This design was run with modified .lib files in place of the original ASAP7 PDK's. Gate delays, capacitances and power were changed (see the excerpt below), so these are not the results of the original ASAP7. The PDK's .lef, .gds and wire RC files are unchanged.

--- config.mk ---
export PLATFORM = asap7
export DESIGN_NAME = kalman_ab_tracker
export DESIGN_NICKNAME = d
export VERILOG_FILES = /design/src/rtl/kalman_pkg.sv /design/src/rtl/kalman_ab_axis.sv /design/src/rtl/kalman_ab_tracker.sv
export SDC_FILE = /design/constraint.sdc
export NUM_CORES = 1
export LEC_CHECK = 0
export ABC_AREA = 1
export BUFFER_PORTS_ARGS = -buffer_cell BUFx4_ASAP7_75t_R
export CORE_MARGIN = 1
export CORE_UTILIZATION = 40
export CORNER = WC
export DETAILED_ROUTE_END_ITERATION = 7
export PLACE_DENSITY_LB_ADDON = 0.1
export SLEW_MARGIN = 20
export SYNTH_ARGS = -nofsm -noshare
export SYNTH_HDL_FRONTEND = slang
export SYNTH_SLANG_ARGS = --single-unit
export WC_NLDM_LIB_FILES = /design/modified/asap7sc7p5t_AO_RVT_SS_nldm_211120.lib /design/modified/asap7sc7p5t_INVBUF_RVT_SS_nldm_220122.lib /design/modified/asap7sc7p5t_OA_RVT_SS_nldm_211120.lib /design/modified/asap7sc7p5t_SIMPLE_RVT_SS_nldm_211120.lib /design/modified/asap7sc7p5t_SEQ_RVT_SS_nldm_220123.lib
--- constraint.sdc ---
# times in ps, capacitances in fF
create_clock -name clk -period 560 [get_ports clk]
set_input_delay 56 -clock clk [delete_from_list [all_inputs] [get_ports clk]]
set_output_delay 56 -clock clk [all_outputs]
set_load 3 [all_outputs]
--- src/rtl/kalman_pkg.sv ---
// Shared widths, FSM encoding and fixed-point helpers for the alpha-beta tracker.
package kalman_pkg;

  localparam int DISP_WIDTH = 11;
  localparam int NUM_CHAN   = 4;
  localparam int CHAN_W     = (NUM_CHAN > 1) ? $clog2(NUM_CHAN) : 1;
  localparam int FRAC       = 8;
  localparam int ALPHA_FI   = 128;
  localparam int BETA_FI    = 32;
  localparam int GATE_PX    = 64;
  localparam int MAX_MISS   = 3;
  localparam int SW         = DISP_WIDTH + FRAC + 2;
  localparam int MISS_W     = $clog2(MAX_MISS + 1);

  localparam logic signed [SW-1:0] DISP_MAX = SW'((2 ** DISP_WIDTH) - 1);
  localparam logic [SW-1:0]        GATE_LIM = SW'(GATE_PX * (2 ** FRAC));

  typedef enum logic [2:0] {
    ST_IDLE    = 3'd0,
    ST_PREDICT = 3'd1,
    ST_INNOV   = 3'd2,
    ST_UPDATE  = 3'd3,
    ST_OUTPUT  = 3'd4
  } state_e;

  // Drop the fraction (floor) and clamp into the displayable pixel range.
  function automatic logic [DISP_WIDTH-1:0] sat_to_disp(input logic signed [SW-1:0] p);
    logic signed [SW-1:0] q;
    q = p >>> FRAC;
    if (q[SW-1]) return {DISP_WIDTH{1'b0}};
    else if (q > DISP_MAX) return {DISP_WIDTH{1'b1}};
    else return q[DISP_WIDTH-1:0];
  endfunction

  function automatic logic [SW-1:0] abs_sw(input logic signed [SW-1:0] a);
    if (a[SW-1]) return -a;
    else return a;
  endfunction

endpackage

--- src/rtl/kalman_ab_axis.sv ---
// One-axis alpha-beta datapath: registered predict and innovation, combinational update.
// KALMAN_GATE_EN enables the innovation-gate comparator; otherwise over_gate is tied low.
module kalman_ab_axis
  import kalman_pkg::*;
(
  input  logic                  clk,
  input  logic                  aresetn,
  input  logic                  pred_en,
  input  logic                  innov_en,
  input  logic                  init_mode,
  input  logic                  hold,
  input  logic signed [SW-1:0]  p_in,
  input  logic signed [SW-1:0]  v_in,
  input  logic [DISP_WIDTH-1:0] z,
  output logic signed [SW-1:0]  p_new,
  output logic signed [SW-1:0]  v_new,
  output logic                  over_gate
);

  localparam logic signed [2*SW-1:0] ALPHA_W = (2*SW)'(ALPHA_FI);
  localparam logic signed [2*SW-1:0] BETA_W  = (2*SW)'(BETA_FI);

  logic signed [SW-1:0]   p_pred_r, v_r, r_r, z_fix_s, a_upd_s, b_upd_s;
  logic signed [2*SW-1:0] a_prod_s, b_prod_s;

  assign z_fix_s  = {{(SW-DISP_WIDTH-FRAC){1'b0}}, z, {FRAC{1'b0}}};
  assign a_prod_s = ALPHA_W * (2*SW)'(r_r);
  assign b_prod_s = BETA_W * (2*SW)'(r_r);
  assign a_upd_s  = SW'(a_prod_s >>> FRAC);
  assign b_upd_s  = SW'(b_prod_s >>> FRAC);

`ifdef KALMAN_GATE_EN
  assign over_gate = (abs_sw(r_r) > GATE_LIM);
`else
  assign over_gate = 1'b0;
`endif

  // Predicted position and innovation, each captured on its FSM strobe.
  always_ff @(posedge clk or negedge aresetn) begin
    if (!aresetn) begin
      p_pred_r <= {SW{1'b0}};
      v_r      <= {SW{1'b0}};
      r_r      <= {SW{1'b0}};
    end else begin
      if (pred_en) begin
        p_pred_r <= p_in + v_in;
        v_r      <= v_in;
      end
      if (innov_en) r_r <= z_fix_s - p_pred_r;
    end
  end

  // A rejected measurement coasts on the prediction; a fresh channel snaps to z.
  always_comb begin
    p_new = p_pred_r;
    v_new = v_r;
    if (init_mode) begin
      p_new = z_fix_s;
      v_new = {SW{1'b0}};
    end else if (hold) begin
      p_new = p_pred_r;
      v_new = v_r;
    end else begin
      p_new = p_pred_r + a_upd_s;
      v_new = v_r + b_upd_s;
    end
  end

endmodule

--- src/rtl/kalman_ab_tracker.sv ---
// Multi-channel steady-state alpha-beta tracker: FSM, per-channel state, init bits.
// Define KALMAN_GATE_EN to add innovation gating with per-channel miss counters.
module kalman_ab_tracker
  import kalman_pkg::*;
(
  input  logic                  clk,
  input  logic                  aresetn,
  input  logic                  chan_clr,
  input  logic [CHAN_W-1:0]     clr_chan,
  input  logic                  in_valid,
  output logic                  in_ready,
  input  logic [CHAN_W-1:0]     in_chan,
  input  logic [DISP_WIDTH-1:0] z_x,
  input  logic [DISP_WIDTH-1:0] z_y,
  output logic                  out_valid,
  input  logic                  out_ready,
  output logic [CHAN_W-1:0]     out_chan,
  output logic [DISP_WIDTH-1:0] x_est,
  output logic [DISP_WIDTH-1:0] y_est,
  output logic                  out_rej
);

  state_e                state_r, state_s;
  logic                  accept_s, gate_s, drop_s, ox_s, oy_s;
  logic [CHAN_W-1:0]     cur_chan_r, out_chan_r;
  logic [DISP_WIDTH-1:0] zx_r, zy_r, x_est_r, y_est_r;
  logic                  cur_init_r, kill_r, in_ready_r, out_valid_r, out_rej_r;
  logic [NUM_CHAN-1:0]   init_r;
  logic signed [SW-1:0]  px_r [NUM_CHAN];
  logic signed [SW-1:0]  py_r [NUM_CHAN];
  logic signed [SW-1:0]  vx_r [NUM_CHAN];
  logic signed [SW-1:0]  vy_r [NUM_CHAN];
  logic signed [SW-1:0]  px_new_s, py_new_s, vx_new_s, vy_new_s;

  assign accept_s  = in_valid && in_ready_r;
  assign gate_s    = cur_init_r && (ox_s || oy_s);
  assign in_ready  = in_ready_r;
  assign out_valid = out_valid_r;
  assign out_chan  = out_chan_r;
  assign x_est     = x_est_r;
  assign y_est     = y_est_r;
  assign out_rej   = out_rej_r;

  kalman_ab_axis u_axis_x (
    .clk(clk), .aresetn(aresetn),
    .pred_en(state_r == ST_PREDICT), .innov_en(state_r == ST_INNOV),
    .init_mode(!cur_init_r), .hold(gate_s),
    .p_in(px_r[cur_chan_r]), .v_in(vx_r[cur_chan_r]), .z(zx_r),
    .p_new(px_new_s), .v_new(vx_new_s), .over_gate(ox_s)
  );

  kalman_ab_axis u_axis_y (
    .clk(clk), .aresetn(aresetn),
    .pred_en(state_r == ST_PREDICT), .innov_en(state_r == ST_INNOV),
    .init_mode(!cur_init_r), .hold(gate_s),
    .p_in(py_r[cur_chan_r]), .v_in(vy_r[cur_chan_r]), .z(zy_r),
    .p_new(py_new_s), .v_new(vy_new_s), .over_gate(oy_s)
  );

`ifdef KALMAN_GATE_EN
  logic [MISS_W-1:0] miss_r [NUM_CHAN];

  assign drop_s = gate_s && (miss_r[cur_chan_r] == MISS_W'(MAX_MISS - 1));

  // Consecutive-reject count; reaching the limit drops the track and restarts the count.
  always_ff @(posedge clk or negedge aresetn) begin
    if (!aresetn) begin
      for (int i = 0; i < NUM_CHAN; i++) miss_r[i] <= {MISS_W{1'b0}};
    end else if (state_r == ST_UPDATE) begin
      if (gate_s && !drop_s) miss_r[cur_chan_r] <= miss_r[cur_chan_r] + MISS_W'(1);
      else miss_r[cur_chan_r] <= {MISS_W{1'b0}};
    end
  end
`else
  assign drop_s = 1'b0;
`endif

  // State register.
  always_ff @(posedge clk or negedge aresetn) begin
    if (!aresetn) state_r <= ST_IDLE;
    else state_r <= state_s;
  end

  // Next-state logic: fixed four-cycle pipeline, then wait for the consumer.
  always_comb begin
    state_s = state_r;
    case (state_r)
      ST_IDLE:    if (accept_s) state_s = ST_PREDICT; else state_s = ST_IDLE;
      ST_PREDICT: state_s = ST_INNOV;
      ST_INNOV:   state_s = ST_UPDATE;
      ST_UPDATE:  state_s = ST_OUTPUT;
      ST_OUTPUT:  if (out_ready) state_s = ST_IDLE; else state_s = ST_OUTPUT;
      default:    state_s = ST_IDLE;
    endcase
  end

  // Input latch, channel state write-back, init bits and registered outputs.
  // kill_r remembers a clear that hit the active channel before write-back.
  always_ff @(posedge clk or negedge aresetn) begin
    if (!aresetn) begin
      in_ready_r  <= 1'b1;
      out_valid_r <= 1'b0;
      out_chan_r  <= {CHAN_W{1'b0}};
      x_est_r     <= {DISP_WIDTH{1'b0}};
      y_est_r     <= {DISP_WIDTH{1'b0}};
      out_rej_r   <= 1'b0;
      cur_chan_r  <= {CHAN_W{1'b0}};
      zx_r        <= {DISP_WIDTH{1'b0}};
      zy_r        <= {DISP_WIDTH{1'b0}};
      cur_init_r  <= 1'b0;
      kill_r      <= 1'b0;
      init_r      <= {NUM_CHAN{1'b0}};
      for (int i = 0; i < NUM_CHAN; i++) begin
        px_r[i] <= {SW{1'b0}};
        py_r[i] <= {SW{1'b0}};
        vx_r[i] <= {SW{1'b0}};
        vy_r[i] <= {SW{1'b0}};
      end
    end else begin
      in_ready_r  <= (state_s == ST_IDLE);
      out_valid_r <= (state_s == ST_OUTPUT);
      if (accept_s) begin
        cur_chan_r <= in_chan;
        zx_r       <= z_x;
        zy_r       <= z_y;
        cur_init_r <= init_r[in_chan] && !(chan_clr && (clr_chan == in_chan));
        kill_r     <= 1'b0;
      end else if (chan_clr && (clr_chan == cur_chan_r) && (state_r != ST_IDLE)) begin
        kill_r <= 1'b1;
      end
      if (state_r == ST_UPDATE) begin
        px_r[cur_chan_r]   <= px_new_s;
        py_r[cur_chan_r]   <= py_new_s;
        vx_r[cur_chan_r]   <= vx_new_s;
        vy_r[cur_chan_r]   <= vy_new_s;
        init_r[cur_chan_r] <= !kill_r && !drop_s;
        out_chan_r         <= cur_chan_r;
        x_est_r            <= sat_to_disp(px_new_s);
        y_est_r            <= sat_to_disp(py_new_s);
        out_rej_r          <= gate_s;
      end
      if (chan_clr) init_r[clr_chan] <= 1'b0;
    end
  end

endmodule
--- asap7_excerpts/config.mk ---
# Some lines of asap7/config.mk
# A value set with ?= is a default, which the design's own settings replace.
export DONT_USE_CELLS          = *x1p*_ASAP7* *xp*_ASAP7*
export DONT_USE_CELLS          += SDF* ICG*
export PLACE_DENSITY ?= 0.60
export MIN_ROUTING_LAYER       ?= M2
export MIN_CLK_ROUTING_LAYER   ?= M4
export MAX_ROUTING_LAYER       ?= M7
--- asap7_excerpts/tech.lef ---
# Some lines of asap7/lef/asap7_tech_1x_201209.lef
LAYER M1
  TYPE ROUTING ;
  DIRECTION VERTICAL ;
  PITCH 0.036 ;
  WIDTH 0.018 ;
END M1
LAYER M2
  TYPE ROUTING ;
  DIRECTION HORIZONTAL ;
  WIDTH 0.018 ;
  PITCH 0.045 0.036 ;
END M2
LAYER M3
  TYPE ROUTING ;
  DIRECTION VERTICAL ;
  PITCH 0.036 ;
  WIDTH 0.018 ;
END M3
LAYER M4
  TYPE ROUTING ;
  DIRECTION HORIZONTAL ;
  PITCH 0.048 ;
  WIDTH 0.024 ;
END M4
LAYER M5
  TYPE ROUTING ;
  DIRECTION VERTICAL ;
  PITCH 0.048 ;
  WIDTH 0.024 ;
END M5
LAYER M6
  TYPE ROUTING ;
  DIRECTION HORIZONTAL ;
  PITCH 0.064 ;
  WIDTH 0.032 ;
END M6
LAYER M7
  TYPE ROUTING ;
  DIRECTION VERTICAL ;
  PITCH 0.064 ;
  WIDTH 0.032 ;
  TYPE ROUTING ;
  DIRECTION VERTICAL ;
END M7
# Some lines of asap7/lef/asap7sc7p5t_28_R_1x_220121a.lef
SITE asap7sc7p5t
  CLASS CORE ;
  SIZE 0.054 BY 0.270 ;
END asap7sc7p5t
--- asap7_excerpts/setRC.tcl ---
# Some lines of asap7/setRC.tcl
# Resistance in kohm and capacitance in fF, per um of wire. Final timing uses extracted values instead.
set_layer_rc -layer M2 -resistance 4.62311E-02 -capacitance 1.84542E-01
set_layer_rc -layer M3 -resistance 3.63251E-02 -capacitance 1.53955E-01
set_layer_rc -layer M4 -resistance 2.03083E-02 -capacitance 1.89434E-01
set_layer_rc -layer M5 -resistance 1.93005E-02 -capacitance 1.71593E-01
set_layer_rc -layer M6 -resistance 1.18619E-02 -capacitance 1.76146E-01
set_layer_rc -layer M7 -resistance 1.25311E-02 -capacitance 1.47030E-01
set_wire_rc -signal -resistance 3.23151E-02 -capacitance 1.73323E-01
set_wire_rc -clock -resistance 5.13971E-02 -capacitance 1.44549E-01
--- asap7_excerpts/modified/cells.lib ---
/* modified .lib (not the original values) */
/* Excerpt of the modified library that the flow read. Cells: for some kinds of gate, the type with
   the most total area after synthesis of the first run. Some cells of the worst setup path after
   layout of the first run are included. Some of that path's arcs have their delay table, with only
   the index points near the path's slews and loads. Where several tables fit an arc's edges, the
   slowest sets its delay; tables that set no delay on this path are left out. Further tables are
   examples, with their first few index points only. All files have the units and conditions of the
   first. Other cells, attributes and tables are omitted. */
/* /design/modified/asap7sc7p5t_AO_RVT_SS_nldm_211120.lib (modified) */
library (asap7sc7p5t_AO_RVT_SS_nldm_211120) {
  delay_model : table_lookup;
  capacitive_load_unit (1,ff);
  leakage_power_unit : "1pW";
  time_unit : "1ps";
  voltage_unit : "1V";
  input_threshold_pct_fall : 50;
  input_threshold_pct_rise : 50;
  nom_voltage : 0.63;
  output_threshold_pct_fall : 50;
  output_threshold_pct_rise : 50;
  slew_lower_threshold_pct_fall : 10;
  slew_lower_threshold_pct_rise : 10;
  slew_upper_threshold_pct_fall : 90;
  slew_upper_threshold_pct_rise : 90;
  lu_table_template (delay_template_7x7_x1) {
    variable_1 : input_net_transition;
    variable_2 : total_output_net_capacitance;
  }
  power_lut_template (power_template_7x7_x1) {
    variable_1 : input_transition_time;
    variable_2 : total_output_net_capacitance;
  }
  cell (AO21x1_ASAP7_75t_R) {
    area : 0.08748;
    leakage_power () {
      value : 1372.19;
    }
    pin (Y) {
      direction : output;
      function : "(A1 * A2) + (B)";
      internal_power () {
        related_pin : "B";
        when : "(!A1 * !A2)";
        rise_power (power_template_7x7_x1) {
          index_1 ("5, 10");
          index_2 ("0.72, 1.44, 2.88");
          values ( \
            "0.0520175, 0.0537239, 0.055028", \
            "0.0505107, 0.0522831, 0.0537105" \
          );
        }
      }
    }
    pin (A1) {
      direction : input;
      capacitance : 0.576247;
      rise_capacitance : 0.576247;
      fall_capacitance : 0.567907;
    }
    pin (A2) {
      direction : input;
      capacitance : 0.591642;
      rise_capacitance : 0.591376;
      fall_capacitance : 0.591642;
    }
    pin (B) {
      direction : input;
      capacitance : 0.592638;
      rise_capacitance : 0.588382;
      fall_capacitance : 0.592638;
    }
  }
  cell (AOI21x1_ASAP7_75t_R) {
    area : 0.11664;
    pin (Y) {
      direction : output;
      function : "(!A1 * !B) + (!A2 * !B)";
      timing () {
        related_pin : "A2";
        timing_sense : negative_unate;
        timing_type : combinational;
        cell_fall (delay_template_7x7_x1) {
          index_1 ("10, 20, 40, 80");
          index_2 ("0.72, 1.44, 2.88, 5.76");
          values ( \
            "8.75038, 11.0658, 15.6443, 24.7052", \
            "10.5891, 12.9835, 17.5764, 26.6634", \
            "13.4204, 16.2295, 21.3501, 30.4964", \
            "17.583, 21.1879, 27.3401, 37.8596" \
          );
        }
      }
    }
    pin (A1) {
      direction : input;
      capacitance : 1.15298;
      rise_capacitance : 1.14331;
      fall_capacitance : 1.15298;
    }
    pin (A2) {
      direction : input;
      capacitance : 0.991594;
      rise_capacitance : 0.991594;
      fall_capacitance : 0.989075;
    }
    pin (B) {
      direction : input;
      capacitance : 1.19431;
      rise_capacitance : 1.19431;
      fall_capacitance : 1.19195;
    }
  }
}
/* /design/modified/asap7sc7p5t_INVBUF_RVT_SS_nldm_220122.lib (modified) */
library (asap7sc7p5t_INVBUF_RVT_SS_nldm_211120) {
  lu_table_template (delay_template_7x7_x1) {
    variable_1 : input_net_transition;
    variable_2 : total_output_net_capacitance;
  }
  cell (BUFx24_ASAP7_75t_R) {
    area : 0.4374;
    pin (Y) {
      direction : output;
      function : "A";
      timing () {
        related_pin : "A";
        timing_sense : positive_unate;
        timing_type : combinational;
        cell_fall (delay_template_7x7_x1) {
          index_1 ("20, 40");
          index_2 ("23.04, 46.08, 92.16");
          values ( \
            "49.6273, 57.5433, 70.9014", \
            "57.8831, 65.8018, 79.2352" \
          );
        }
      }
    }
    pin (A) {
      direction : input;
      capacitance : 2.75392;
      rise_capacitance : 2.75392;
      fall_capacitance : 2.75052;
    }
  }
  cell (BUFx2_ASAP7_75t_R) {
    area : 0.0729;
    leakage_power () {
      value : 1150.4;
    }
    pin (Y) {
      direction : output;
      function : "A";
    }
    pin (A) {
      direction : input;
      capacitance : 0.63819;
      rise_capacitance : 0.63819;
      fall_capacitance : 0.638033;
    }
  }
  cell (INVx1_ASAP7_75t_R) {
    area : 0.04374;
    leakage_power () {
      value : 403.08;
    }
    pin (Y) {
      direction : output;
      function : "!A";
    }
    pin (A) {
      direction : input;
      capacitance : 0.572978;
      rise_capacitance : 0.572978;
      fall_capacitance : 0.572331;
    }
  }
  cell (INVx6_ASAP7_75t_R) {
    area : 0.11664;
    pin (Y) {
      direction : output;
      function : "!A";
      timing () {
        related_pin : "A";
        timing_sense : negative_unate;
        timing_type : combinational;
        cell_fall (delay_template_7x7_x1) {
          index_1 ("20, 40, 80, 160");
          index_2 ("11.52, 23.04");
          values ( \
            "17.1964, 25.5588", \
            "23.3694, 32.5217", \
            "31.9712, 44.4419", \
            "43.6929, 61.3076" \
          );
        }
      }
    }
    pin (A) {
      direction : input;
      capacitance : 3.19959;
      rise_capacitance : 3.19959;
      fall_capacitance : 3.19585;
    }
  }
}
/* /design/modified/asap7sc7p5t_OA_RVT_SS_nldm_211120.lib (modified) */
library (asap7sc7p5t_OA_RVT_SS_nldm_211120) {
  lu_table_template (delay_template_7x7_x1) {
    variable_1 : input_net_transition;
    variable_2 : total_output_net_capacitance;
  }
  cell (OAI21x1_ASAP7_75t_R) {
    area : 0.11664;
    leakage_power () {
      value : 1966.49;
    }
    pin (Y) {
      direction : output;
      function : "(!A1 * !A2) + (!B)";
      timing () {
        related_pin : "A2";
        timing_sense : negative_unate;
        timing_type : combinational;
        cell_rise (delay_template_7x7_x1) {
          index_1 ("10, 20, 40, 80");
          index_2 ("0.72, 1.44, 2.88, 5.76");
          values ( \
            "12.28, 15.7467, 22.6477, 36.3529", \
            "14.1848, 17.6686, 24.5395, 38.3149", \
            "17.262, 21.2018, 28.4043, 42.1078", \
            "21.3929, 26.362, 34.9009, 49.7512" \
          );
        }
      }
    }
    pin (A1) {
      direction : input;
      capacitance : 1.12078;
      rise_capacitance : 1.12078;
      fall_capacitance : 1.11014;
    }
    pin (A2) {
      direction : input;
      capacitance : 0.95306;
      rise_capacitance : 0.95306;
      fall_capacitance : 0.951024;
    }
    pin (B) {
      direction : input;
      capacitance : 1.27264;
      rise_capacitance : 1.27164;
      fall_capacitance : 1.27264;
    }
  }
}
/* /design/modified/asap7sc7p5t_SIMPLE_RVT_SS_nldm_211120.lib (modified) */
library (asap7sc7p5t_SIMPLE_RVT_SS_nldm_211120) {
  lu_table_template (delay_template_7x7_x1) {
    variable_1 : input_net_transition;
    variable_2 : total_output_net_capacitance;
  }
  power_lut_template (power_template_7x7_x1) {
    variable_1 : input_transition_time;
    variable_2 : total_output_net_capacitance;
  }
  cell (AND2x2_ASAP7_75t_R) {
    area : 0.08748;
    leakage_power () {
      value : 1739.01;
    }
    pin (Y) {
      direction : output;
      function : "(A * B)";
      timing () {
        related_pin : "A";
        timing_sense : positive_unate;
        timing_type : combinational;
        cell_rise (delay_template_7x7_x1) {
          index_1 ("5, 10");
          index_2 ("1.44, 2.88");
          values ( \
            "20.1154, 24.1488", \
            "21.1291, 25.1605" \
          );
        }
      }
    }
    pin (A) {
      direction : input;
      capacitance : 0.666769;
      rise_capacitance : 0.666769;
      fall_capacitance : 0.651359;
    }
    pin (B) {
      direction : input;
      capacitance : 0.730678;
      rise_capacitance : 0.729933;
      fall_capacitance : 0.730678;
    }
  }
  cell (FAx1_ASAP7_75t_R) {
    area : 0.20412;
    leakage_power () {
      value : 2184.29;
    }
    pin (CON) {
      direction : output;
      function : "(!A * !B) + (!A * !CI) + (!B * !CI)";
      timing () {
        related_pin : "CI";
        timing_sense : negative_unate;
        timing_type : combinational;
        when : "(!A * B)";
        cell_rise (delay_template_7x7_x1) {
          index_1 ("10, 20, 40");
          index_2 ("0.72, 1.44, 2.88");
          values ( \
            "26.379, 34.944, 51.6507", \
            "28.8116, 37.3829, 54.1735", \
            "34.3431, 42.7865, 59.7476" \
          );
        }
      }
    }
    pin (SN) {
      direction : output;
      function : "(A * B * !CI) + (A * !B * CI) + (!A * B * CI) + (!A * !B * !CI)";
    }
    pin (A) {
      direction : input;
      capacitance : 2.1354;
      rise_capacitance : 2.1354;
      fall_capacitance : 2.13121;
    }
    pin (B) {
      direction : input;
      capacitance : 2.33651;
      rise_capacitance : 2.33521;
      fall_capacitance : 2.33651;
    }
    pin (CI) {
      direction : input;
      capacitance : 1.77305;
      rise_capacitance : 1.7672;
      fall_capacitance : 1.77305;
    }
  }
  cell (NAND2x1_ASAP7_75t_R) {
    area : 0.08748;
    leakage_power () {
      value : 632.338;
    }
    pin (Y) {
      direction : output;
      function : "(!A) + (!B)";
      timing () {
        related_pin : "A";
        timing_sense : negative_unate;
        timing_type : combinational;
        cell_rise (delay_template_7x7_x1) {
          index_1 ("20, 40, 80");
          index_2 ("0.72, 1.44, 2.88");
          values ( \
            "14.632, 18.087, 24.863", \
            "19.4741, 23.4309, 30.3245", \
            "26.2938, 31.6943, 40.5528" \
          );
        }
      }
    }
    pin (A) {
      direction : input;
      capacitance : 1.29486;
      rise_capacitance : 1.29486;
      fall_capacitance : 1.24939;
    }
    pin (B) {
      direction : input;
      capacitance : 1.29422;
      rise_capacitance : 1.29409;
      fall_capacitance : 1.29422;
    }
  }
  cell (NOR2x1_ASAP7_75t_R) {
    area : 0.08748;
    leakage_power () {
      value : 730.366;
    }
    pin (Y) {
      direction : output;
      function : "(!A * !B)";
      timing () {
        related_pin : "B";
        timing_sense : negative_unate;
        timing_type : combinational;
        cell_rise (delay_template_7x7_x1) {
          index_1 ("10, 20");
          index_2 ("0.72, 1.44, 2.88");
          values ( \
            "10.2567, 13.8793, 20.9523", \
            "12.5505, 16.1478, 23.272" \
          );
        }
      }
      internal_power () {
        related_pin : "B";
        rise_power (power_template_7x7_x1) {
          index_1 ("5, 10");
          index_2 ("0.72, 1.44, 2.88");
          values ( \
            "0.0931128, 0.0944679, 0.095212", \
            "0.0906162, 0.0922418, 0.0936016" \
          );
        }
      }
    }
    pin (A) {
      direction : input;
      capacitance : 1.04363;
      rise_capacitance : 1.01353;
      fall_capacitance : 1.04363;
    }
    pin (B) {
      direction : input;
      capacitance : 1.06078;
      rise_capacitance : 1.06078;
      fall_capacitance : 1.05886;
    }
  }
  cell (OR3x1_ASAP7_75t_R) {
    area : 0.08748;
    leakage_power () {
      value : 1105.6;
    }
    pin (Y) {
      direction : output;
      function : "(A) + (B) + (C)";
      timing () {
        related_pin : "A";
        timing_sense : positive_unate;
        timing_type : combinational;
        cell_rise (delay_template_7x7_x1) {
          index_1 ("5, 10, 20");
          index_2 ("0.72, 1.44");
          values ( \
            "11.743, 14.7179", \
            "12.8076, 15.7971", \
            "14.9306, 17.9043" \
          );
        }
      }
    }
    pin (A) {
      direction : input;
      capacitance : 0.543687;
      rise_capacitance : 0.543687;
      fall_capacitance : 0.542955;
    }
    pin (B) {
      direction : input;
      capacitance : 0.505794;
      rise_capacitance : 0.499266;
      fall_capacitance : 0.505794;
    }
    pin (C) {
      direction : input;
      capacitance : 0.50631;
      rise_capacitance : 0.497465;
      fall_capacitance : 0.50631;
    }
  }
  cell (TIEHIx1_ASAP7_75t_R) {
    area : 0.04374;
    leakage_power () {
      value : 1.06081;
    }
    pin (H) {
      direction : output;
      function : "1";
    }
  }
  cell (XOR2x2_ASAP7_75t_R) {
    area : 0.16038;
    leakage_power () {
      value : 2995.29;
    }
    pin (Y) {
      direction : output;
      function : "(A * !B) + (!A * B)";
      timing () {
        related_pin : "A";
        timing_sense : positive_unate;
        timing_type : combinational;
        when : "!B";
        cell_rise (delay_template_7x7_x1) {
          index_1 ("5, 10");
          index_2 ("1.44, 2.88, 5.76");
          values ( \
            "27.5371, 32.6269, 41.3966", \
            "28.7513, 33.8303, 42.5938" \
          );
        }
      }
    }
    pin (A) {
      direction : input;
      capacitance : 0.982816;
      rise_capacitance : 0.908868;
      fall_capacitance : 0.982816;
    }
    pin (B) {
      direction : input;
      capacitance : 1.04534;
      rise_capacitance : 1.04534;
      fall_capacitance : 1.03606;
    }
  }
}
/* /design/modified/asap7sc7p5t_SEQ_RVT_SS_nldm_220123.lib (modified) */
library (asap7sc7p5t_SEQ_RVT_SS_nldm_220123) {
  lu_table_template (delay_template_7x7) {
    variable_1 : input_net_transition;
    variable_2 : total_output_net_capacitance;
  }
  power_lut_template (passive_power_template_7x1) {
    variable_1 : input_transition_time;
  }
  cell (DFFASRHQNx1_ASAP7_75t_R) {
    area : 0.37908;
    leakage_power () {
      value : 2482.72;
    }
    pin (QN) {
      direction : output;
      function : "IQN";
      timing () {
        related_pin : "CLK";
        timing_sense : non_unate;
        timing_type : rising_edge;
        cell_rise (delay_template_7x7) {
          index_1 ("20, 40");
          index_2 ("1.44, 2.88");
          values ( \
            "90.9072, 104.657", \
            "97.9675, 111.714" \
          );
        }
      }
    }
    pin (CLK) {
      direction : input;
      capacitance : 0.598895;
      rise_capacitance : 0.598895;
      fall_capacitance : 0.598086;
      internal_power () {
        when : "(!D * !RESETN * !SETN * !QN)";
        rise_power (passive_power_template_7x1) {
          index_1 ("5, 10, 20");
          values ( \
            "0.193164, 0.191733, 0.189467" \
          );
        }
      }
    }
    pin (D) {
      direction : input;
      capacitance : 0.728379;
      rise_capacitance : 0.728379;
      fall_capacitance : 0.719936;
    }
    pin (RESETN) {
      direction : input;
      capacitance : 0.971554;
      rise_capacitance : 0.971554;
      fall_capacitance : 0.967471;
    }
    pin (SETN) {
      direction : input;
      capacitance : 1.41645;
      rise_capacitance : 1.41645;
      fall_capacitance : 1.41574;
    }
    ff (IQN,IQNN) {
      clear : "!SETN";
      clocked_on : "CLK";
      next_state : "!D";
      preset : "!RESETN";
    }
  }
}
The following results are with the modified .lib, not the original.
[Use of the excerpt's cells after synthesis of the first run]
Instances and area
  DFFASRHQNx1: count 518, area of all instances 196.363 sq um
  NOR2x1: count 626, area of all instances 54.762 sq um
  AO21x1: count 482, area of all instances 42.165 sq um
  AOI21x1: count 296, area of all instances 34.525 sq um
  NAND2x1: count 288, area of all instances 25.194 sq um
  OAI21x1: count 211, area of all instances 24.611 sq um
  INVx1: count 504, area of all instances 22.045 sq um
  XOR2x2: count 118, area of all instances 18.925 sq um
  AND2x2: count 199, area of all instances 17.409 sq um
  BUFx2: count 149, area of all instances 10.862 sq um
  OR3x1: count 91, area of all instances 7.961 sq um
  FAx1: count 10, area of all instances 2.041 sq um
  TIEHIx1: count 1, area of all instances 0.044 sq um
  types not in the excerpt (29): count 486, area of all instances 56.483 sq um
  all cells: count 3979, area of all instances 513.391 sq um

[Slew, load and delay along the final worst setup path of the first run]
With extracted wires. A load is pins plus wire; the timer also models wire resistance, so a delay can differ from the table's value at that load.
Start of the path
  path type: flip-flop to flip-flop
  launch clock arrival: 180.9 ps
Arc by arc
  DFFASRHQNx1: pins CLK -> QN, edge in and out rise -> rise, input wire delay 0.0 ps, input slew 32.5 ps, fanout 2, load capacitance 2.28 fF, arc delay 103.3 ps
  BUFx6f: pins A -> Y, edge in and out rise -> rise, input wire delay 0.2 ps, input slew 55.4 ps, fanout 10, load capacitance 13.30 fF, arc delay 51.0 ps
  INVx6: pins A -> Y, edge in and out rise -> fall, input wire delay 3.9 ps, input slew 45.5 ps, fanout 6, load capacitance 15.05 fF, arc delay 26.0 ps
  BUFx24: pins A -> Y, edge in and out fall -> fall, input wire delay 4.8 ps, input slew 36.7 ps, fanout 21, load capacitance 30.36 fF, arc delay 55.9 ps
  NAND2x1: pins A -> Y, edge in and out fall -> rise, input wire delay 10.7 ps, input slew 48.1 ps, fanout 1, load capacitance 1.09 fF, arc delay 23.0 ps
  AOI21x1: pins A2 -> Y, edge in and out rise -> fall, input wire delay 0.1 ps, input slew 24.3 ps, fanout 1, load capacitance 1.13 fF, arc delay 12.6 ps
  NOR2x1: pins B -> Y, edge in and out fall -> rise, input wire delay 0.1 ps, input slew 19.2 ps, fanout 2, load capacitance 2.29 fF, arc delay 20.0 ps
  NOR2x1: pins A -> Y, edge in and out rise -> fall, input wire delay 0.4 ps, input slew 30.9 ps, fanout 2, load capacitance 2.52 fF, arc delay 23.2 ps
  FAx1: pins CI -> CON, edge in and out fall -> rise, input wire delay 0.2 ps, input slew 27.2 ps, fanout 2, load capacitance 2.16 fF, arc delay 47.7 ps
  AOI21x1: pins B -> Y, edge in and out rise -> fall, input wire delay 0.1 ps, input slew 82.2 ps, fanout 3, load capacitance 3.06 fF, arc delay 30.6 ps
  AOI21x1: pins A2 -> Y, edge in and out fall -> rise, input wire delay 0.5 ps, input slew 33.0 ps, fanout 3, load capacitance 4.32 fF, arc delay 32.1 ps
  NOR3x1: pins C -> Y, edge in and out rise -> fall, input wire delay 1.3 ps, input slew 53.5 ps, fanout 1, load capacitance 1.18 fF, arc delay 26.7 ps
  OAI21x1: pins A2 -> Y, edge in and out fall -> rise, input wire delay 0.1 ps, input slew 25.7 ps, fanout 3, load capacitance 4.47 fF, arc delay 32.8 ps
  AOI21x1: pins A2 -> Y, edge in and out rise -> fall, input wire delay 1.1 ps, input slew 57.4 ps, fanout 2, load capacitance 2.02 fF, arc delay 20.6 ps
  NOR3x1: pins A -> Y, edge in and out fall -> rise, input wire delay 0.1 ps, input slew 26.2 ps, fanout 1, load capacitance 1.18 fF, arc delay 16.7 ps
  NOR2x1: pins B -> Y, edge in and out rise -> fall, input wire delay 0.1 ps, input slew 23.4 ps, fanout 1, load capacitance 1.04 fF, arc delay 13.8 ps
  OAI21x1: pins A2 -> Y, edge in and out fall -> rise, input wire delay 0.1 ps, input slew 14.6 ps, fanout 1, load capacitance 0.78 fF, arc delay 13.4 ps
End of the path
  data arrival time: 754.0 ps
  data required time: 702.8 ps
  slack: -51.2 ps

The following results are with the modified .lib, not the original.
==> metrics.txt, run 1 <==
Max Clock Freq 1640 MHz; Core Util, Final 0.471; worst-case setup slack after placement -41.9 ps; Worst Hold End init_r[3]; largest net degree at the start of global routing 108; Worst-path clk slew 34 ps; Worst R2R Start cur_chan_r[0]; first-pass GRT wire length 20100 um; Worst VDD drop 3.67 mV; most frequently used flop master after synthesis DFFASRHQNx1; Worst-Margin Slew 242 ps; worst reg2reg endpoint u_axis_y.p_pred_r[18]; total CTS buffers 31; worst setup path class reg -> reg; Worst path slowest cell DFFASRHQNx1; post-synthesis sequential area ratio 0.382; drt wl/cell 2.61 um; post-route ant nets 0; Final Hold Viols 0; xor and xnor area share after synthesis 0.0545; routability cong. 0.586; H-tree level count 1; CTS root buf BUFx8; die height 37.8 um; deepest clock path buffer count 3; Ant. Diodes 0; Min-Delay Path Class in -> reg; nets@finish 4947; Yosys reg bits 518; critical path arrival 754 ps; share of layout cells above drive strength 1 0.248; Max-slew headroom 0.243; commonest non-fill, non-tap cell in the layout NOR2x1; Die ar. 0.00143 mm2; post-DP HPWL 9980 um; simple-gate portion of the synthesized area 0.242; DR vias/cell 7.16; Die Wd 37.8 um; Max-cap violations 0; combinational family with the most area after synthesis simple AND/OR/NAND/NOR gates; Initial DRT Pass Iterations 4; CTS tree done; Layout fillers 6979; CTS sink cnt 518; Warnings, synthesis 1; Worst Min Path Start chan_clr; Worst R2R Setup Slack -51 ps; DR DRC count 0; failing checks setup timing; skew final 23.2 ps; Multi-input gate area 280 um2; routed length on M3 7290 um; Final setup viols 83; syn_area_per_cell 0.129 um2; final wirelength 13700 um; area fraction in compound gates after synthesis 0.240; WL M2 5420 um; leakage 4.60 uW; crit path cell chain BUFx6f, INVx6, BUFx24, NAND2x1, AOI21x1, NOR2x1, NOR2x1, FAx1, AOI21x1, AOI21x1, NOR3x1, OAI21x1, AOI21x1, NOR3x1, NOR2x1, OAI21x1; fin crit share 1.09; Clock Latency Late Sink 183 ps; Worst Path Required 703 ps; via count 37679; routed wl M4 793 um; Slew Viols, Final 0; crit end category register; Cell Area, Synth 513 um2; grt ovf 0; hold path depth 6; crit-path max cell delay 103 ps; final worst setup slack -51.2 ps; row cnt 132; Ports 58; quantity of I/O buffers inserted on ports 56; most frequent cells in the layout 620 x NOR2x1, 518 x DFFASRHQNx1, 518 x TIEHIx1, 490 x INVx1, 468 x AO21x1; Critical Path Fanout Max 21; status finished, violations left; uppermost layer routed M5; Crit path top cell by count AOI21x1; Reg area 196 um2; Adder-Cell Fraction of Synth Area 0.00781; pwr dens 10200 mW/mm2; Initial Util 0.403; Fin Setup TNS -1931 ps; total track usage 0.113; RSZ-0062 raised after global routing yes; Syn Inst Count 3979; Layout Area Growth over Synthesis 16.9%; vias in the first global route 33166; post-synthesis cell type count 42; core outline area 0.00127 mm2; share of flip-flops with an asynchronous set or reset 1.00; hold slack 11.2 ps; Final min period 611 ps; DRT iter0 DRCs 647; R2R depth 16; startpoint types register
[synth_stat cells, types with 7 or more instances]
| master | instances | area (um2) |
|---|---|---|
| INVx1 | 504 | 22.0 |
| BUFx3 | 20 | 1.75 |
| XOR2x2 | 118 | 18.9 |
| OAI22x1 | 28 | 4.08 |
| MAJx2 | 15 | 1.97 |
| NAND2x1 | 288 | 25.2 |
| OA21x2 | 78 | 7.96 |
| AOI21x1 | 296 | 34.5 |
| AOI22x1 | 17 | 2.48 |
| AO21x1 | 482 | 42.2 |
| BUFx4f | 7 | 0.816 |
| DFFASRHQNx1 | 518 | 196 |
| XNOR2x2 | 51 | 8.18 |
| OR3x1 | 91 | 7.96 |
| OR2x2 | 84 | 7.35 |
| BUFx6f | 9 | 1.31 |
| AND3x1 | 83 | 7.26 |
| AO22x1 | 25 | 3.28 |
| AO221x1 | 7 | 1.02 |
| OAI21x1 | 211 | 24.6 |
| NOR2x1 | 626 | 54.8 |
| NOR3x1 | 11 | 1.76 |
| OR4x1 | 9 | 0.919 |
| FAx1 | 10 | 2.04 |
| AND2x2 | 199 | 17.4 |
| BUFx2 | 149 | 10.9 |
[timing repair]
item	in CTS	in global routing
hold buffers	122	0
setup endpoints to repair	74	142
pin swaps	25	30
gates resized for setup	24	43
hold endpoints to repair	505	0
gates cloned	0	2
setup buffers	10	14
[worst max-delay path: cells and delay by family (launching register included)]
family,cells,cell delay [ps]
AND/OR/NAND/NOR,6,123
AO/OA/AOI/OAI,6,142
buffers and inverters,3,133
flip-flops,1,103
adder cells (fa/ha/maj),1,48
[cell families after synthesis]
kind of cell / count (synthesis)
AOI/OAI and AO/OA: 1163
adders and majority gates: 25
xor gates and xnor gates: 174
other: 2
and+or+nand+nor: 1401
DFF: 518
buffers and inverters: 696
[state kept, by name (all words and copies together) (netlist names), 2 cells and up]
register           flops
out_chan               2
vx_r                  84
zy_r                  11
init_r                 4
state_r                2
px_r                  84
u_axis_x.p_pred_r     21
u_axis_y.p_pred_r     21
u_axis_y.v_r          21
cur_chan_r             2
zx_r                  11
u_axis_x.v_r          21
py_r                  84
vy_r                  84
u_axis_y.r_r          20
u_axis_x.r_r          20
x_est                 11
y_est                 11
[cell type report]
class / instances / area share
tap: 331 / 0.0161
inverter: 508 / 0.0380
clock inverter: 22 / 0.00551
clock buffer: 35 / 0.0166
sequential: 518 / 0.327
timing repair buffer: 565 / 0.0924
multi-input combinational: 2763 / 0.466
tie: 519 / 0.0378
[how the worst max path moves through the flow]
stage / slack (ps) / cells past startpoint / to / from
final: -51 / 16 / u_axis_y.p_pred_r[18] / cur_chan_r[0]
after global routing: -72 / 16 / u_axis_y.p_pred_r[18] / cur_chan_r[0]
after floorplan: -28 / 18 / u_axis_x.p_pred_r[18] / cur_chan_r[0]
after detailed placement: -42 / 17 / vy_r[60] / u_axis_y.r_r[3]
after global placement: -44 / 17 / vy_r[60] / u_axis_y.r_r[3]
after CTS: -46 / 16 / u_axis_x.p_pred_r[20] / cur_chan_r[0]
[where the power goes]
part | switching [uW] | internal, uW
clock | 416 | 251
sequential | 280 | 1150
combinational | 2650 | 1350
[routing by layer]
layer	vias up	track usage
M7	-	0
M6	0	0
M5	0	0.0122
M4	133	0.0103
M3	1571	0.252
M2	21908	0.271
M1	14067	-
[per-stage QoR]
step | instance area [um2] | std cells | power, uW
floorplan | 537 | 4496 | 4520
global placement | 570 | 5048 | 5360
detailed placement | 570 | 5048 | 5370
CTS | 594 | 5237 | 6090
global route | 600 | 5261 | 6370
finish | 600 | 5261 | 6110
Power figures use the tool's default switching activity.
==> run 2: changes to the inputs <==
--- a/config.mk
+++ b/config.mk
@@ -5,7 +5,6 @@
 export SDC_FILE = /design/constraint.sdc
 export NUM_CORES = 1
 export LEC_CHECK = 0
-export ABC_AREA = 1
 export BUFFER_PORTS_ARGS = -buffer_cell BUFx4_ASAP7_75t_R
 export CORE_MARGIN = 1
 export CORE_UTILIZATION = 40
The following results are with the modified .lib, not the original.
==> run 2 against run 1 <==
  * Final cell count decreased by 7.9%
  * Wire length is 11% lower
  * The run still ends with setup timing unresolved
  * Synthesized cell count down 13%
  * Worst setup slack got worse by 80 ps
  * Critical path depth unchanged
  * Die area shrank 3.6%
  * Sequential share of layout area grew 0.28 points
==> metrics.txt, run 2 <==
WL M2 5100 um (-5.9%); Worst Path Required 704 ps (about the same); routability cong. 0.572 (-2.5%); H-tree level count 1 (unchanged); Min-Delay Path Class in -> reg; final wirelength 12300 um (-11%); total track usage 0.103 (-0.0103); CTS sink cnt 518 (unchanged); routed wl M4 714 um (-10%); Die Wd 37.1 um (-1.8%); startpoint types register; R2R depth 16 (unchanged); Worst R2R Start u_axis_y.v_r[0]; Multi-input gate area 271 um2 (-3.1%); Layout fillers 6530 (-6.4%); crit end category register; vias in the first global route 31141 (-6.1%); share of layout cells above drive strength 1 0.435 (+0.187); Seq pwr share 0.209 (-0.026); Max-slew headroom 0.200 (-0.0433); worst setup path class reg -> reg; P_int 3550 uW (+29%); sw frac 0.493 (-0.0551); Ports 58 (unchanged); Ant. Diodes 0 (unchanged); total CTS buffers 31 (unchanged); Slew Viols, Final 0 (unchanged); Core Util, Final 0.487 (+0.0156); Worst-Margin Slew 256 ps (+13.9 ps); combinational family with the most area after synthesis compound AO/OA/AOI/OAI gates; failing checks setup timing; share of flip-flops with an asynchronous set or reset 1.00 (unchanged); switching power 3460 uW (+3.4%); row cnt 129 (-2.3%); worst reg2reg endpoint vy_r[62]; die height 37.1 um (-1.8%); most frequent cells in the layout 518 x DFFASRHQNx1, 518 x TIEHIx1, 420 x AO21x1, 420 x BUFx2, 296 x NOR2x1; DRT iter0 DRCs 639 (-1.2%); Worst VDD drop 4.17 mV (+13%); Initial Util 0.404 (+0.00101); Worst Hold End out_valid; largest net degree at the start of global routing 86 (-20%); top post-synthesis cells by count 518 x DFFASRHQNx1, 448 x AO21x1, 307 x NOR2x1, 280 x NAND2x1, 252 x AND2x2; RSZ-0062 raised after global routing yes; via count 35276 (-6.4%); leakage 4.84 uW (+5.3%); Layout Area Growth over Synthesis 20.5%; final worst setup slack -131 ps (-80.1 ps); Reg area 196 um2 (unchanged); routed length on M3 6280 um (-14%); Final min period 691 ps (+80.1 ps); post-route ant nets 0 (unchanged); quantity of I/O buffers inserted on ports 56 (unchanged); Synth area leader DFFASRHQNx1; nets@finish 4538 (-8.3%); CTS root buf BUFx8; Critical Path Fanout Max 4 (-81%); deepest clock path buffer count 3 (unchanged); Die ar. 0.00138 mm2 (-3.6%); most frequently used flop master after synthesis DFFASRHQNx1; first-pass GRT wire length 18100 um (-10%); Worst R2R Setup Slack -131 ps (-80 ps); Worst Min Path Start out_ready; most frequent cell after synthesis DFFASRHQNx1; Initial DRT Pass Iterations 4 (unchanged); grt ovf 0 (unchanged); status finished, violations left; simple-gate portion of the synthesized area 0.196 (-0.0454); core outline area 0.00122 mm2 (-4.0%); Yosys reg bits 518 (unchanged); pwr dens 11800 mW/mm2 (+16%); hold path depth 7 (+1); Clock Latency Late Sink 186 ps (+3 ps); Worst-path clk slew 32 ps (-2 ps); skew final 25.1 ps (+1.88 ps); top-area cell type share of the netlist area 0.398 (+0.0151); Adder-Cell Fraction of Synth Area 0.0371 (+0.0293); Max-cap violations 0 (unchanged); area fraction in compound gates after synthesis 0.220 (-0.0200); fin crit share 1.23 (+0.143); Syn Inst Count 3466 (-13%); post-synthesis cell type count 44 (+4.8%); syn_area_per_cell 0.142 um2 (+10%); Clock Power Share 0.092 (-0.017); DR vias/cell 7.28 (+1.7%); post-DP HPWL 8430 um (-16%); Fin Setup TNS -10343 ps (-8412 ps); DR DRC count 0 (unchanged); CTS tree done; post-synthesis sequential area ratio 0.398 (+0.0151); Max Clock Freq 1450 MHz (-12%); drt wl/cell 2.53 um (-2.8%); Final setup viols 172 (+110%); critical path arrival 835 ps (+81 ps); combinational share of power 0.699 (+0.043); xor and xnor area share after synthesis 0.0894 (+0.0349); largest cells by area after synthesis DFFASRHQNx1 40%, AO21x1 7.9%, NOR2x1 5.4%; Final Hold Viols 0 (unchanged); Cell Area, Synth 494 um2 (-3.8%); Warnings, synthesis 1 (unchanged)
==> run 2: cell count changes in the layout (fill, tap and decap cells not counted), sizes merged, moves of 84 or more <==
cell   previous run  this run
NOR2            630       307
OA21             78       162
AOI21           296        43
OAI21           211        54
XNOR2            53       154
INV             525       238
MAJ              15       124
OA211             4       120
BUF             600       755
==> run 2: cell type report <==
cell class / count / area share
tie cells: 519 / 0.0381
clock inverters: 22 / 0.00365
clock buffers: 35 / 0.0168
inverters: 217 / 0.0170
repair inverters: 2 / 0.000368
well taps: 323 / 0.0158
multi-input cells: 2488 / 0.456
flip-flops and latches: 518 / 0.330
repair buffers: 720 / 0.122
==> run 2: critical path, stage by stage (launching register included) <==
cell	delay (ps)
DFFASRHQNx1	100
OR2x2	30
FAx1	43
FAx1	48
INVx1	32
FAx1	34
MAJx2	45
MAJx2	40
OA21x2	30
OA22x2	33
MAJx2	42
OA31x2	36
OAI21x1	25
NOR3x1	17
AO21x1	28
XOR2x2	47
OAI22x1	21
==> run 2: worst max-delay path by stage <==
stage | from | end | depth (start not counted) | slack, ps
final | u_axis_y.v_r[0] | vy_r[62] | 16 | -131
after global routing | u_axis_y.v_r[0] | vy_r[62] | 16 | -147
after CTS | u_axis_y.r_r[3] | vy_r[20] | 16 | -136
after detailed placement | u_axis_y.v_r[1] | vy_r[83] | 15 | -134
after global placement | u_axis_y.v_r[1] | vy_r[20] | 15 | -135
after floorplan | u_axis_y.r_r[3] | vy_r[20] | 17 | -143
==> run 2: timing repair <==
item,in CTS,in global routing
setup endpoints to repair,340,339
hold endpoints to repair,138,10
gates cloned,15,15
pin swaps,124,72
hold buffers,121,1
setup buffers,51,38
==> run 2: power groups by stage <==
stage	Combinational [uW]	Sequential, uW	Clock (uW)
6_report	4910	1470	647
5_1_grt	5140	1490	683
4_1_cts	4830	1470	658
3_5_place_dp	4580	1480	0
3_3_place_gp	4580	1480	0
2_1_floorplan	3770	1390	0
==> run 2: cells by family (layout without fill, tap and decap cells) <==
family / count (synthesis) / count (layout)
and+or+nand+nor: 1093 / 1094
AOI/OAI and AO/OA: 985 / 985
DFF: 518 / 518
buffers and inverters: 459 / 996
xor gates and xnor gates: 275 / 275
adders and majority gates: 134 / 134
other: 2 / 519
==> run 2: layer usage <==
metal,global-route usage,vias up,share of wire
M2,0.254,20784,0.42
M4,0.0124,110,0.058
M1,-,13060,-
M7,0,-,0
M3,0.221,1322,0.51
M6,0,0,0
M5,0.0110,0,0.014
==> run 2: stage by stage <==
stage	hold WS (ps)	setup slack, ps	instance area [um2]	total power (uW)	cells
after detailed placement	78.9	-134	553	6060	4559
after floorplan	12.3	-143	519	5160	3983
final	17.3	-131	595	7020	4844
after CTS	0.0661	-136	586	6950	4803
after global routing	3.69	-147	595	7320	4844
after global placement	78.5	-135	553	6060	4559
